**src/rtl/axi_core_bridge.sv**
```systemverilog
// rtl/axi_core_bridge.sv - AXI4 slave to core-bus master bridge replaying each beat as one bus access
// Optional waitrequest watchdog enabled by defining AXI_CORE_BRIDGE_TIMEOUT_EN
`timescale 1ns/1ps
module axi_core_bridge #(
    parameter int ADDR_W      = 32,
    parameter int ID_W        = 4,
    parameter int TIMEOUT_CYC = 256
) (
    input  logic              clk,
    input  logic              rst,
    input  logic [ID_W-1:0]   slv_axi_awid,
    input  logic [ADDR_W-1:0] slv_axi_awaddr,
    input  logic [7:0]        slv_axi_awlen,
    input  logic [2:0]        slv_axi_awsize,
    input  logic [1:0]        slv_axi_awburst,
    input  logic              slv_axi_awvalid,
    output logic              slv_axi_awready,
    input  logic [31:0]       slv_axi_wdata,
    input  logic [3:0]        slv_axi_wstrb,
    input  logic              slv_axi_wlast,
    input  logic              slv_axi_wvalid,
    output logic              slv_axi_wready,
    output logic [ID_W-1:0]   slv_axi_bid,
    output logic [1:0]        slv_axi_bresp,
    output logic              slv_axi_bvalid,
    input  logic              slv_axi_bready,
    input  logic [ID_W-1:0]   slv_axi_arid,
    input  logic [ADDR_W-1:0] slv_axi_araddr,
    input  logic [7:0]        slv_axi_arlen,
    input  logic [2:0]        slv_axi_arsize,
    input  logic [1:0]        slv_axi_arburst,
    input  logic              slv_axi_arvalid,
    output logic              slv_axi_arready,
    output logic [ID_W-1:0]   slv_axi_rid,
    output logic [31:0]       slv_axi_rdata,
    output logic [1:0]        slv_axi_rresp,
    output logic              slv_axi_rlast,
    output logic              slv_axi_rvalid,
    input  logic              slv_axi_rready,
    output logic [ADDR_W-1:0] mst_bus_addr,
    output logic              mst_bus_read,
    output logic              mst_bus_write,
    output logic [31:0]       mst_bus_writedata,
    output logic [3:0]        mst_bus_byteenable,
    input  logic [31:0]       mst_bus_readdata,
    input  logic [1:0]        mst_bus_response,
    input  logic              mst_bus_waitrequest
);

    typedef enum logic [2:0] {IDLE, WR_DATA, WR_BUS, WR_RESP, RD_BUS, RD_RESP} state_t;

    state_t            state_q, state_d;
    logic              last_wr_q;
    logic [ID_W-1:0]   id_q;
    logic [ADDR_W-1:0] addr_q;
    logic [7:0]        len_q;
    logic [7:0]        beat_q;
    logic              size_ok_q;
    logic              fixed_q;
    logic [1:0]        bresp_q;
    logic [31:0]       wdata_q;
    logic [3:0]        be_q;
    logic [31:0]       rdata_q;
    logic [1:0]        rresp_q;
    logic              rlast_q;

    logic              grant_wr, grant_rd;
    logic              bus_stall, timeout_hit, bus_accept, beat_err, last_beat;
    logic [1:0]        beat_resp;
    logic [31:0]       beat_rdata;
    logic [ADDR_W-1:0] next_addr;
    logic              unused_in;

    assign unused_in = slv_axi_wlast;

    // Round-robin: on contention the channel not served last wins
    assign grant_wr = slv_axi_awvalid && (!slv_axi_arvalid || !last_wr_q);
    assign grant_rd = slv_axi_arvalid && !grant_wr;

    assign bus_stall = (mst_bus_read || mst_bus_write) && mst_bus_waitrequest;

`ifdef AXI_CORE_BRIDGE_TIMEOUT_EN
    localparam int TO_W = $clog2(TIMEOUT_CYC + 1);
    logic [TO_W-1:0] to_cnt_q;

    assign timeout_hit = bus_stall && (to_cnt_q == TO_W'(TIMEOUT_CYC - 1));

    always_ff @(posedge clk) begin
        if (rst || !bus_stall || timeout_hit) begin
            to_cnt_q <= '0;
        end else begin
            to_cnt_q <= to_cnt_q + TO_W'(1);
        end
    end
`else
    logic unused_timeout;
    assign unused_timeout = (TIMEOUT_CYC > 0);
    assign timeout_hit    = 1'b0;
`endif

    // Unsupported sizes never reach the bus but still complete each beat with SLVERR
    assign beat_err   = !size_ok_q || timeout_hit;
    assign bus_accept = !size_ok_q || !mst_bus_waitrequest || timeout_hit;
    assign beat_resp  = beat_err ? 2'b10 : mst_bus_response;
    assign beat_rdata = beat_err ? 32'h0 : mst_bus_readdata;
    assign last_beat  = (beat_q == len_q);
    assign next_addr  = fixed_q ? addr_q : addr_q + ADDR_W'(4);

    assign mst_bus_addr       = addr_q & ~ADDR_W'(3);
    assign mst_bus_writedata  = wdata_q;
    assign mst_bus_byteenable = be_q;
    assign slv_axi_bid        = id_q;
    assign slv_axi_bresp      = bresp_q;
    assign slv_axi_rid        = id_q;
    assign slv_axi_rdata      = rdata_q;
    assign slv_axi_rresp      = rresp_q;
    assign slv_axi_rlast      = rlast_q;

    always_ff @(posedge clk) begin
        if (rst) begin
            state_q <= IDLE;
        end else begin
            state_q <= state_d;
        end
    end

    always_comb begin
        state_d         = state_q;
        slv_axi_awready = 1'b0;
        slv_axi_arready = 1'b0;
        slv_axi_wready  = 1'b0;
        slv_axi_bvalid  = 1'b0;
        slv_axi_rvalid  = 1'b0;
        mst_bus_read    = 1'b0;
        mst_bus_write   = 1'b0;
        case (state_q)
            IDLE: begin
                slv_axi_awready = !rst && grant_wr;
                slv_axi_arready = !rst && grant_rd;
                if (grant_wr) begin
                    state_d = WR_DATA;
                end else if (grant_rd) begin
                    state_d = RD_BUS;
                end
            end
            WR_DATA: begin
                slv_axi_wready = 1'b1;
                if (slv_axi_wvalid) begin
                    state_d = WR_BUS;
                end
            end
            WR_BUS: begin
                mst_bus_write = size_ok_q;
                if (bus_accept) begin
                    state_d = last_beat ? WR_RESP : WR_DATA;
                end
            end
            WR_RESP: begin
                slv_axi_bvalid = 1'b1;
                if (slv_axi_bready) begin
                    state_d = IDLE;
                end
            end
            RD_BUS: begin
                mst_bus_read = size_ok_q;
                if (bus_accept) begin
                    state_d = RD_RESP;
                end
            end
            RD_RESP: begin
                slv_axi_rvalid = 1'b1;
                if (slv_axi_rready) begin
                    state_d = rlast_q ? IDLE : RD_BUS;
                end
            end
            default: state_d = IDLE;
        endcase
    end

    always_ff @(posedge clk) begin
        if (rst) begin
            last_wr_q <= 1'b0;
            id_q      <= '0;
            addr_q    <= '0;
            len_q     <= '0;
            beat_q    <= '0;
            size_ok_q <= 1'b0;
            fixed_q   <= 1'b0;
            bresp_q   <= 2'b00;
            wdata_q   <= '0;
            be_q      <= '0;
            rdata_q   <= '0;
            rresp_q   <= 2'b00;
            rlast_q   <= 1'b0;
        end else begin
            case (state_q)
                IDLE: begin
                    if (grant_wr) begin
                        last_wr_q <= 1'b1;
                        id_q      <= slv_axi_awid;
                        addr_q    <= slv_axi_awaddr;
                        len_q     <= slv_axi_awlen;
                        size_ok_q <= (slv_axi_awsize == 3'b010);
                        fixed_q   <= (slv_axi_awburst == 2'b00);
                        beat_q    <= '0;
                        bresp_q   <= 2'b00;
                    end else if (grant_rd) begin
                        last_wr_q <= 1'b0;
                        id_q      <= slv_axi_arid;
                        addr_q    <= slv_axi_araddr;
                        len_q     <= slv_axi_arlen;
                        size_ok_q <= (slv_axi_arsize == 3'b010);
                        fixed_q   <= (slv_axi_arburst == 2'b00);
                        beat_q    <= '0;
                        be_q      <= 4'hF;
                    end
                end
                WR_DATA: begin
                    if (slv_axi_wvalid) begin
                        wdata_q <= slv_axi_wdata;
                        be_q    <= slv_axi_wstrb;
                    end
                end
                WR_BUS: begin
                    if (bus_accept) begin
                        // Encodings order by severity, so numeric max picks the worst
                        if (beat_resp > bresp_q) begin
                            bresp_q <= beat_resp;
                        end
                        if (!last_beat) begin
                            addr_q <= next_addr;
                            beat_q <= beat_q + 8'd1;
                        end
                    end
                end
                RD_BUS: begin
                    if (bus_accept) begin
                        rdata_q <= beat_rdata;
                        rresp_q <= beat_resp;
                        rlast_q <= last_beat;
                    end
                end
                RD_RESP: begin
                    if (slv_axi_rready && !rlast_q) begin
                        addr_q <= next_addr;
                        beat_q <= beat_q + 8'd1;
                    end
                end
                default: ;
            endcase
        end
    end

endmodule

```
**config.mk**
```make
export PLATFORM = asap7
export DESIGN_NAME = axi_core_bridge
export DESIGN_NICKNAME = d
export VERILOG_FILES = /design/src/rtl/axi_core_bridge.sv
export SDC_FILE = /design/constraint.sdc
export NUM_CORES = 1
export LEC_CHECK = 0
export BUFFER_PORTS_ARGS = -buffer_cell BUFx4_ASAP7_75t_R
export CAP_MARGIN = 5
export CORE_AREA = 1 1 16 16.2
export CORNER = TC
export DETAILED_ROUTE_END_ITERATION = 16
export DIE_AREA = 0 0 17 17.2
export PLACE_DENSITY_LB_ADDON = 0.15
export SYNTH_ARGS = -nofsm -noshare
export SYNTH_HDL_FRONTEND = slang
export SYNTH_SLANG_ARGS = --single-unit
```
**constraint.sdc**
```tcl
# times in ps, capacitances in fF
create_clock -name clk -period 894 [get_ports clk]
set_input_delay 178.8 -clock clk [delete_from_list [all_inputs] [get_ports clk]]
set_output_delay 178.8 -clock clk [all_outputs]
set_load 2 [all_outputs]
```
==> results of run 1 <==
-- worst min path at each step --
stage,startpoint,to,slack (ps),cells after the start
global placement,mst_bus_byteenable[3],mst_bus_byteenable[3],58,1
detailed placement,mst_bus_byteenable[0],mst_bus_byteenable[0],58,1
CTS,mst_bus_byteenable[0],mst_bus_byteenable[0],59,1
finish,mst_bus_byteenable[2],mst_bus_byteenable[2],59,1
global route,mst_bus_byteenable[2],mst_bus_byteenable[2],61,1
floorplan,mst_bus_byteenable[0],mst_bus_byteenable[0],56,1
-- state kept, by name, indices dropped and copies added, names as in the netlist, 2 cells and up --
name                flops
mst_bus_writedata      32
slv_axi_rdata          32
addr_q                 30
beat_q                  8
len_q                   8
mst_bus_byteenable      4
slv_axi_bid             4
state_q                 3
slv_axi_bresp           2
slv_axi_rresp           2
-- logic make-up (layout without fill, tap and decap cells) --
| family | count (synthesis) | after routing | share of synthesized area |
|---|---|---|---|
| AND/OR/NAND/NOR | 242 | 242 | 0.207 |
| other | 1 | 2 | 0.000412 |
| AO/OA/AOI/OAI | 279 | 279 | 0.301 |
| flip-flops | 129 | 129 | 0.355 |
| buffers and inverters | 236 | 492 | 0.118 |
| XOR/XNOR | 13 | 13 | 0.0197 |
-- worst max-delay path: cells and delay by family --
family,cells,cell delay [ps]
AOI/OAI and AO/OA,1,81
buffers and inverters,3,71
and+or+nand+nor,1,43
-- power groups by stage --
stage	Sequential (W)	Clock, W	Combinational [W]
4_1_cts	0.000290	0.000193	0.000411
3_5_place_dp	0.000295	0	0.000410
5_1_grt	0.000292	0.000199	0.000428
3_3_place_gp	0.000295	0	0.000409
2_1_floorplan	0.000285	0	0.000315
6_report	0.000290	0.000192	0.000409
-- metal layers --
layer	vias to the layer above	GRT usage	wire (um)
M3	580	0.185	1110
M1	3516	-	-
M4	145	0.0484	348
M6	0	0	0
M5	0	0.0335	112
M7	-	0	0
M2	4514	0.254	1010
-- cell usage in the layout, fill, tap and decap left out, types with 2 or more instances in the layout --
master	instances
AOI21x1	13
INVx1	164
BUFx4	290
AOI211x1	13
NAND2x1	45
TIELOx1	2
AND4x1	3
OA21x2	27
BUFx24	2
DFFHQNx1	129
AO221x1	4
NOR2x1	22
OR3x1	37
XNOR2x2	12
AND2x2	69
AOI221x1	4
AND3x1	24
INVx6	3
NOR3x1	4
OAI21x1	16
AO32x1	9
INVx3	6
OA211x2	69
BUFx3	7
OR2x2	15
BUFx10	18
OR4x1	16
OR5x1	7
OAI22x1	33
AO21x1	88
-- through the flow --
step           worst slack, ps   util  area [um2]  total power [W]
2_1_floorplan              386      -         106         0.000600
3_3_place_gp               332  0.594         134         0.000703
3_5_place_dp               328  0.594         134         0.000705
4_1_cts                    327  0.618         140         0.000894
5_1_grt                    325  0.618         140         0.000920
6_report                   336  0.618         140         0.000890
-- layout make-up --
| type | count | area (um2) | area share |
|---|---|---|---|
| clock buffer | 22 | 4.77 | 0.0341 |
| clock inverter | 9 | 0.787 | 0.00563 |
| inverter | 165 | 7.23 | 0.0517 |
| multi-input combinational | 534 | 55.9 | 0.400 |
| sequential | 129 | 37.6 | 0.269 |
| tap | 112 | 3.27 | 0.0234 |
| tie | 2 | 0.0875 | 0.000626 |
| timing repair buffer | 296 | 30.1 | 0.215 |
==> run metrics, run 1 <==
status finished, final reports clean; CP most frequent cell BUFx4; crit-path cells BUFx4 > INVx1 > OA21x2 > AND3x1 > BUFx4; Most used DFF post-synth DFFHQNx1; post-CTS resize count 0; largest net degree at the start of global routing 85; RSZ-0062 raised after global routing no; Port Buffers about 290; Fmax 1.79 GHz; Layout Nets 1322; reg-to-reg endpoint addr_q[13]; detailed placer's ending HPWL 1880 um; drt total wl about 2600 um; 1st-pass router iterations 4; Switch Pwr 0.000314 W; maximum clock insertion buffer count 2; maximum VDD drop between 2 and 2.5 mV; combinational power share 0.459; Max-cap violations 0; fin crit share 0.624; Synth top area share 0.355; initial drt markers 190; die outline height between 15 and 20 um; H-tree Lvls 4; Ports ~300; R2R Setup Slk about 490 ps; vias in the first global route between 8000 and 9000; site row count 56; setup TNS 0 ps; synth warn 1; DR vias ~9000; routed len/inst around 2.0 um; Setup crit start slv_axi_arvalid; Critical Path AT between 300 and 400 ps; Sink Count around 130; FFs w/ async S/R, synth 0; Antenna diodes 0; synthesized area per cell roughly 0.12 um2; CP endpoint slv_axi_awready; reg2reg path depth 6; synth cell count leaders INVx1 (165), DFFHQNx1 (129), AO21x1 (88); Synth Cell Area about 110 um2; Clock transition at path regs around 14 ps; fraction of layout cells with a size suffix above 1 0.451; clock group share of total power 0.216; Synth Register Bits around 130; Rel. slew slack 0.348; Seq/Total Area, Yosys 0.355; GR Util All Layers 0.105; non-filler cells, final approximately 1300; DRC 0; Worst Setup Start Kind input port; placed cell count 1238; die area slightly below 300 um2; internal cell power between 0.0005 and 0.0006 W; kind of critical path input port to output port; crit path capture type output port; Synth area leader DFFHQNx1; initial core utilization 0.469; worst hold slack slightly below 60 ps; Final Setup Violations 0; Clock Latency Late Sink 84 ps; via/cell ratio about 6.9; Hold Path Class register to register; number of max-slew violations in the final report 0; CP max stage delay roughly 80 ps; Syn Inst Count 900; first-pass GRT wire length 3990 um; Chip Width about 17 um; most common cell in the netlist INVx1; Post-Route Skew 7.36 ps; Unique masters post-synth 31; Worst Path Required between 700 and 800 ps; cts hold-fix bufs 0; TritonCTS buffer count 17; leakage power 138 nW; post-CTS setup buffer count 0; gr ovfl total 0; GP Congestion approximately 0.55; Seq pwr share 0.325; crit path max fanout 41; RR Startpoint state_q[1]; clk root buf BUFx4; worst slew pin tran 209 ps; top post-synthesis cells by area DFFHQNx1 (35%), OA211x2 (7.6%), AO21x1 (7.3%); Layout area overhead 31.8%; core box area 226 um2; FILL cells between 1000 and 1500; antenna viol nets, final 0; CTS tree done; Final Hold Fails 0; sw frac 0.352; power density cells 6370 nW/um2; Worst path slowest cell OA21x2; min Tclk post-route about 560 ps
Power figures use the tool's default switching activity.
==> run 2: changes to the inputs <==
- clock period: 894 -> 540 ps (I/O delays scaled with it)
==> run 2 against run 1 <==
  * Sequential share of layout area decreased by 0.14 points
  * Critical endpoint is now slv_axi_rvalid
  * Core utilization grew 0.32 points
  * First-iteration DRC count up 9.5%
  * Worst hold slack worse by 0.52 ps
  * Cell area grew 0.51%
  * Largest power group unchanged
  * Via count increased by 0.45%
  * Combinational power up 66%
  * Wire length grew 0.66%
  * Non-clock buffer count grew 4
  * Critical path depth shrank 1
  * Final cell count increased by 0.39%
  * Critical path type is now register to output port
  * Sequential power grew 65%
==> run metrics, run 2 (synthesis results as in run 1) <==
min Tclk post-route between 400 and 500 ps; kind of critical path register to output port; via/cell ratio 6.90 (about the same); initial core utilization 0.469 (unchanged); Worst Hold Launch mst_bus_byteenable[2]; fraction of layout cells with a size suffix above 1 0.454 (+0.00236); H-tree Lvls 4 (unchanged); Final WS setup 127 ps (-209 ps); worst hold slack 58.2 ps (-0.519 ps); Max-cap violations 0 (unchanged); design area 141 um2 (+0.51%); maximum clock insertion buffer count 2 (unchanged); cts hold-fix bufs 0 (unchanged); fin crit share 0.765; total power 0.00147 W (+65%); largest net degree at the start of global routing 66 (-22%); WL M3 1110 um (about the same); crit path max fanout 9 (-78%); Worst path slowest cell DFFHQNx1; WL M4 351 um (+0.86%); 1st-pass router iterations 4 (unchanged); die area 292 um2 (unchanged); TritonCTS buffer count 17 (unchanged); Place WS 135 ps (-193 ps); routed len/inst 2.04 um (+0.26%); Final Hold Fails 0 (unchanged); commonest cells after routing, fill and taps aside BUFx4 (290), INVx1 (164), DFFHQNx1 (129); CTS tree done; Chip Width 17 um (unchanged); Ports 297 (unchanged); M2 Routed Length 1010 um (-0.20%); worst hold stages 1 (unchanged); RSZ-0062 raised after global routing no; reg2reg path depth 6 (unchanged); Worst Hold End mst_bus_byteenable[2]; Post-Route Skew 6.18 ps (-1.19 ps); leakage power 139 nW (+0.25%); Critical Path AT 305 ps (-74 ps); DR vias 8794 (+0.45%); antenna viol nets, final 0 (unchanged); Clock transition at path regs 15 ps (about the same); clk root buf BUFx4; setup TNS 0 ps (unchanged); Top delay family on crit path buffers and inverters; post-CTS resize count 0 (unchanged); number of max-slew violations in the final report 0 (unchanged); Buf+Inv Stages, Crit Path 3 (unchanged); die outline height 17.2 um (unchanged); Layout area overhead 32.4%; DP Area 135 um2 (+0.26%); R2R Setup Slk 142 ps (-351 ps); reg-to-reg endpoint addr_q[13]; CP max stage delay 77 ps (-4 ps); core box area 226 um2 (unchanged); Layout Nets 1326 (+0.30%); drt total wl 2600 um (+0.66%); maximum VDD drop 3.20 mV (+42%); GR Util All Layers 0.106 (+0.000579); crit path capture type output port; crit-path cells INVx1 > OR3x1 > INVx1 > BUFx4; Worst Path Required 432 ps (-283 ps); gr ovfl total 0 (unchanged); Clock Latency Late Sink 84 ps (about the same); Hold Path Class register to register; RR Startpoint state_q[1]; Port Buffers 289 (unchanged); detailed placer's ending HPWL 1920 um (+1.7%); site row count 56 (unchanged); vias in the first global route 8193 (+1.5%); Antenna diodes 0 (unchanged); status finished, final reports clean; post-CTS setup buffer count 0 (unchanged); GP Congestion 0.551 (-0.65%); Sink Count 129 (unchanged); commonest non-fill, non-tap cell in the layout BUFx4; Worst Setup Start Kind register; FILL cells 1256 (-1.1%); initial drt markers 208 (+9.5%); first-pass GRT wire length 4030 um (+1.1%); CP most frequent cell INVx1; Rel. slew slack 0.313 (-0.0348); Fmax ~2.4 GHz; DRC 0 (unchanged); power density cells 10500 nW/um2 (+65%); worst slew pin tran 220 ps (+11.1 ps); Final Setup Violations 0 (unchanged)
## run 2: cell count changes in the layout (fill, tap and decap cells not counted), sizes merged
| cell | before | now |
|---|---|---|
| BUF | 318 | 321 |
| CKINVDC | 0 | 2 |
## run 2: final cells by class
cell class	instances	area, um2	share of cell area
Timing Repair Buffer	300	30.5	0.217
Multi-Input combinational cell	534	55.9	0.398
Clock inverter	11	1.53	0.0109
Tie cell	2	0.0875	0.000623
Clock buffer	21	4.39	0.0312
Tap cell	112	3.27	0.0232
Inverter	165	7.23	0.0515
Sequential cell	129	37.6	0.268
## run 2: per-layer routing
metal | GRT usage | share of wire
M7 | 0 | 0
M6 | 0 | 0
M5 | 0.0382 | 0.049
M4 | 0.0462 | 0.13
M3 | 0.185 | 0.43
M2 | 0.255 | 0.39
## run 2: metrics by stage
step / std cells / utilization
after floorplan: 901 / -
after global placement: 1242 / 0.595
after detailed placement: 1242 / 0.595
after CTS: 1274 / 0.621
after global routing: 1274 / 0.621
final: 1274 / 0.621
## run 2: power by group
group          switching (W)  internal [W]  leakage (nW)
combinational       0.000329      0.000351           102
clock               0.000133      0.000182          7.97
sequential         0.0000662      0.000413          28.7
total               0.000528      0.000945           139
## run 2: how the worst max path moves through the flow
stage                     from              end  slack, ps  cells past startpoint
6_report            state_q[1]   slv_axi_rvalid        127                      4
5_1_grt             state_q[1]   slv_axi_rvalid        113                      4
4_1_cts             state_q[1]   slv_axi_rvalid        124                      4
3_5_place_dp   slv_axi_arvalid       addr_q[13]        135                      8
3_3_place_gp   slv_axi_arvalid       addr_q[13]        135                      8
2_1_floorplan  slv_axi_arvalid  slv_axi_arready        173                      5
==> run 3: changes to the inputs <==
- CORE_AREA: 1 1 16 16.2 -> 1 1 16.2 16.4
- DIE_AREA: 0 0 17 17.2 -> 0 0 17.2 17.4
- clock period: 540 -> 380 ps (I/O delays scaled with it)
==> run 3 against run 2 <==
  * Critical path depth unchanged
  * Sequential cell count stayed put
  * Core utilization down 0.052 points
  * Final cell count is 1.2% higher
  * Sequential share of layout area down 0.36 points
  * Clock-buffer cell count up 1
  * Critical endpoint is now slv_axi_awready
  * Largest cell class unchanged
==> run metrics, run 3 (synthesis results as in run 1) <==
Buf+Inv Stages, Crit Path 2 (-1); CTS tree done; RSZ-0062 raised after global routing no; final core occ 0.621 (about the same); CP most frequent cell AND3x1; fin crit share 0.941; Ports 297 (unchanged); Layout Nets 1341 (+1.1%); Sink Count 129 (unchanged); 1st-pass router iterations 4 (unchanged); Clock transition at path regs 16 ps (about the same); die area 299 um2 (+2.4%); die outline height 17.4 um (+1.2%); commonest cells after routing, fill and taps aside BUFx4 (290), INVx1 (164), DFFHQNx1 (129); fraction of layout cells with a size suffix above 1 0.460 (+0.00696); largest net degree at the start of global routing 94 (+42%); maximum clock insertion buffer count 2 (unchanged); Final Setup Violations 0 (unchanged); crit path max fanout 8 (-1); gr ovfl total 0 (unchanged); GR Util All Layers 0.107 (+0.00140); DP Area 136 um2 (+1.3%); TritonCTS buffer count 17 (unchanged); initial core utilization 0.462 (-0.00668); Port Buffers 289 (unchanged); initial drt markers 195 (-6.3%); detailed placer's ending HPWL 1990 um (+4.1%); M3 GRT Util 0.184 (-0.00145); Post-Route Skew 6.42 ps (+0.244 ps); Layout area overhead 34.2%; vias in the first global route 8265 (+0.88%); Worst Path Required 304 ps (-128 ps); Worst Setup Start Kind register; clk root buf BUFx4; setup TNS 0 ps (unchanged); CP max stage delay 57 ps (-21 ps); M2 Use GR 0.259 (+0.00400); M4 usage 0.0509 (+0.00469); H-tree Lvls 4 (unchanged); GR peak layer M2; Final Hold Fails 0 (unchanged); GP Congestion 0.575 (+4.4%); design area 142 um2 (+1.4%); Fmax 2.80 GHz; site row count 56 (unchanged); crit path capture type output port; R2R Setup Slk 30 ps (-112 ps); min Tclk post-route 358 ps; DRC 0 (unchanged); drt total wl 2650 um (+2.0%); power density cells 15000 nW/um2 (+43%); via/cell ratio 6.83 (-0.98%); post-CTS resize count 0 (unchanged); crit-path cells BUFx3 > AND3x1 > AND3x1 > BUFx4; commonest non-fill, non-tap cell in the layout BUFx4; Clock Latency Late Sink 85 ps (+2 ps); kind of critical path register to output port; Rel. slew slack 0.577 (+0.264); DR vias 8810 (+0.18%); Max-cap violations 0 (unchanged); Top delay family on crit path simple AND/OR/NAND/NOR gates; routed len/inst 2.06 um (+0.81%); number of max-slew violations in the final report 0 (unchanged); Antenna diodes 0 (unchanged); worst slew pin tran 135 ps (-84.4 ps); core box area 229 um2 (+1.4%); cts hold-fix bufs 0 (unchanged); post-CTS setup buffer count 0 (unchanged); first-pass GRT wire length 4160 um (+3.3%); leakage power 142 nW (+2.6%); maximum VDD drop 4.46 mV (+39%); Critical Path AT 282 ps (-23 ps); status finished, final reports clean; Hold Path Class input port to register; Worst path slowest cell DFFHQNx1; antenna viol nets, final 0 (unchanged); Chip Width 17.2 um (+1.2%)
[run 3: cell types whose count changed in the layout (fill, tap and decap cells not counted)]
cell | before | now
BUFx6f | 0 | 7
BUFx4f | 0 | 2
INVx3 | 4 | 3
BUFx3 | 11 | 19
CKINVDCx5p33 | 1 | 2
BUFx10 | 16 | 17
CKINVDCx6p67 | 1 | 0
BUFx2 | 2 | 0
[run 3: final cells by class]
type	count	area (um2)
repair buffers	315	32.2
fillers	1301	87.0
clock inverters	10	1.43
multi-input cells	534	55.9
inverters	165	7.23
well taps	112	3.27
tie cells	2	0.0875
clock buffers	22	4.68
flip-flops and latches	129	37.6
[run 3: metal layers]
layer	share of wire	wire length [um]	vias to the layer above
M1	-	-	3555
M2	0.41	1090	4521
M3	0.42	1120	591
M4	0.12	310	143
M5	0.049	129	0
M6	0	0	0
M7	0	0	-
[run 3: power by group]
group          switching [W]  internal (W)  total, W  leakage, nW
clock network       0.000187      0.000273  0.000460         8.30
registers          0.0000843      0.000586  0.000671         28.7
logic               0.000483      0.000516  0.000999          105
total               0.000754       0.00138   0.00213          142
[run 3: final timing paths]
path,cells after the start,start,endpoint
worst max-delay path,4,state_q[0],slv_axi_awready
worst min-delay path,2,slv_axi_wdata[2],mst_bus_writedata[2]
worst max register to register,6,addr_q[5],addr_q[22]
worst min register to register,1,mst_bus_byteenable[3],mst_bus_byteenable[3]
[run 3: worst register-to-register path: stages (launching register included)]
cell and delay, ps:
DFFHQNx1 65, OR5x1 59, OR5x1 54, OR3x1 60
OA21x2 42, AO221x1 29, OA211x2 35
[run 3: metrics by stage]
stage / std cells / power [W] / hold slack [ps] / setup slack [ps]
floorplan: 901 / 0.00141 / 56.5 / 29.1
global placement: 1257 / 0.00168 / 58.4 / 30.8
detailed placement: 1257 / 0.00169 / 58.9 / 29.4
CTS: 1289 / 0.00214 / 27.6 / 21.4
global route: 1289 / 0.00220 / 23.4 / 11.3
finish: 1289 / 0.00213 / 29.1 / 22.2
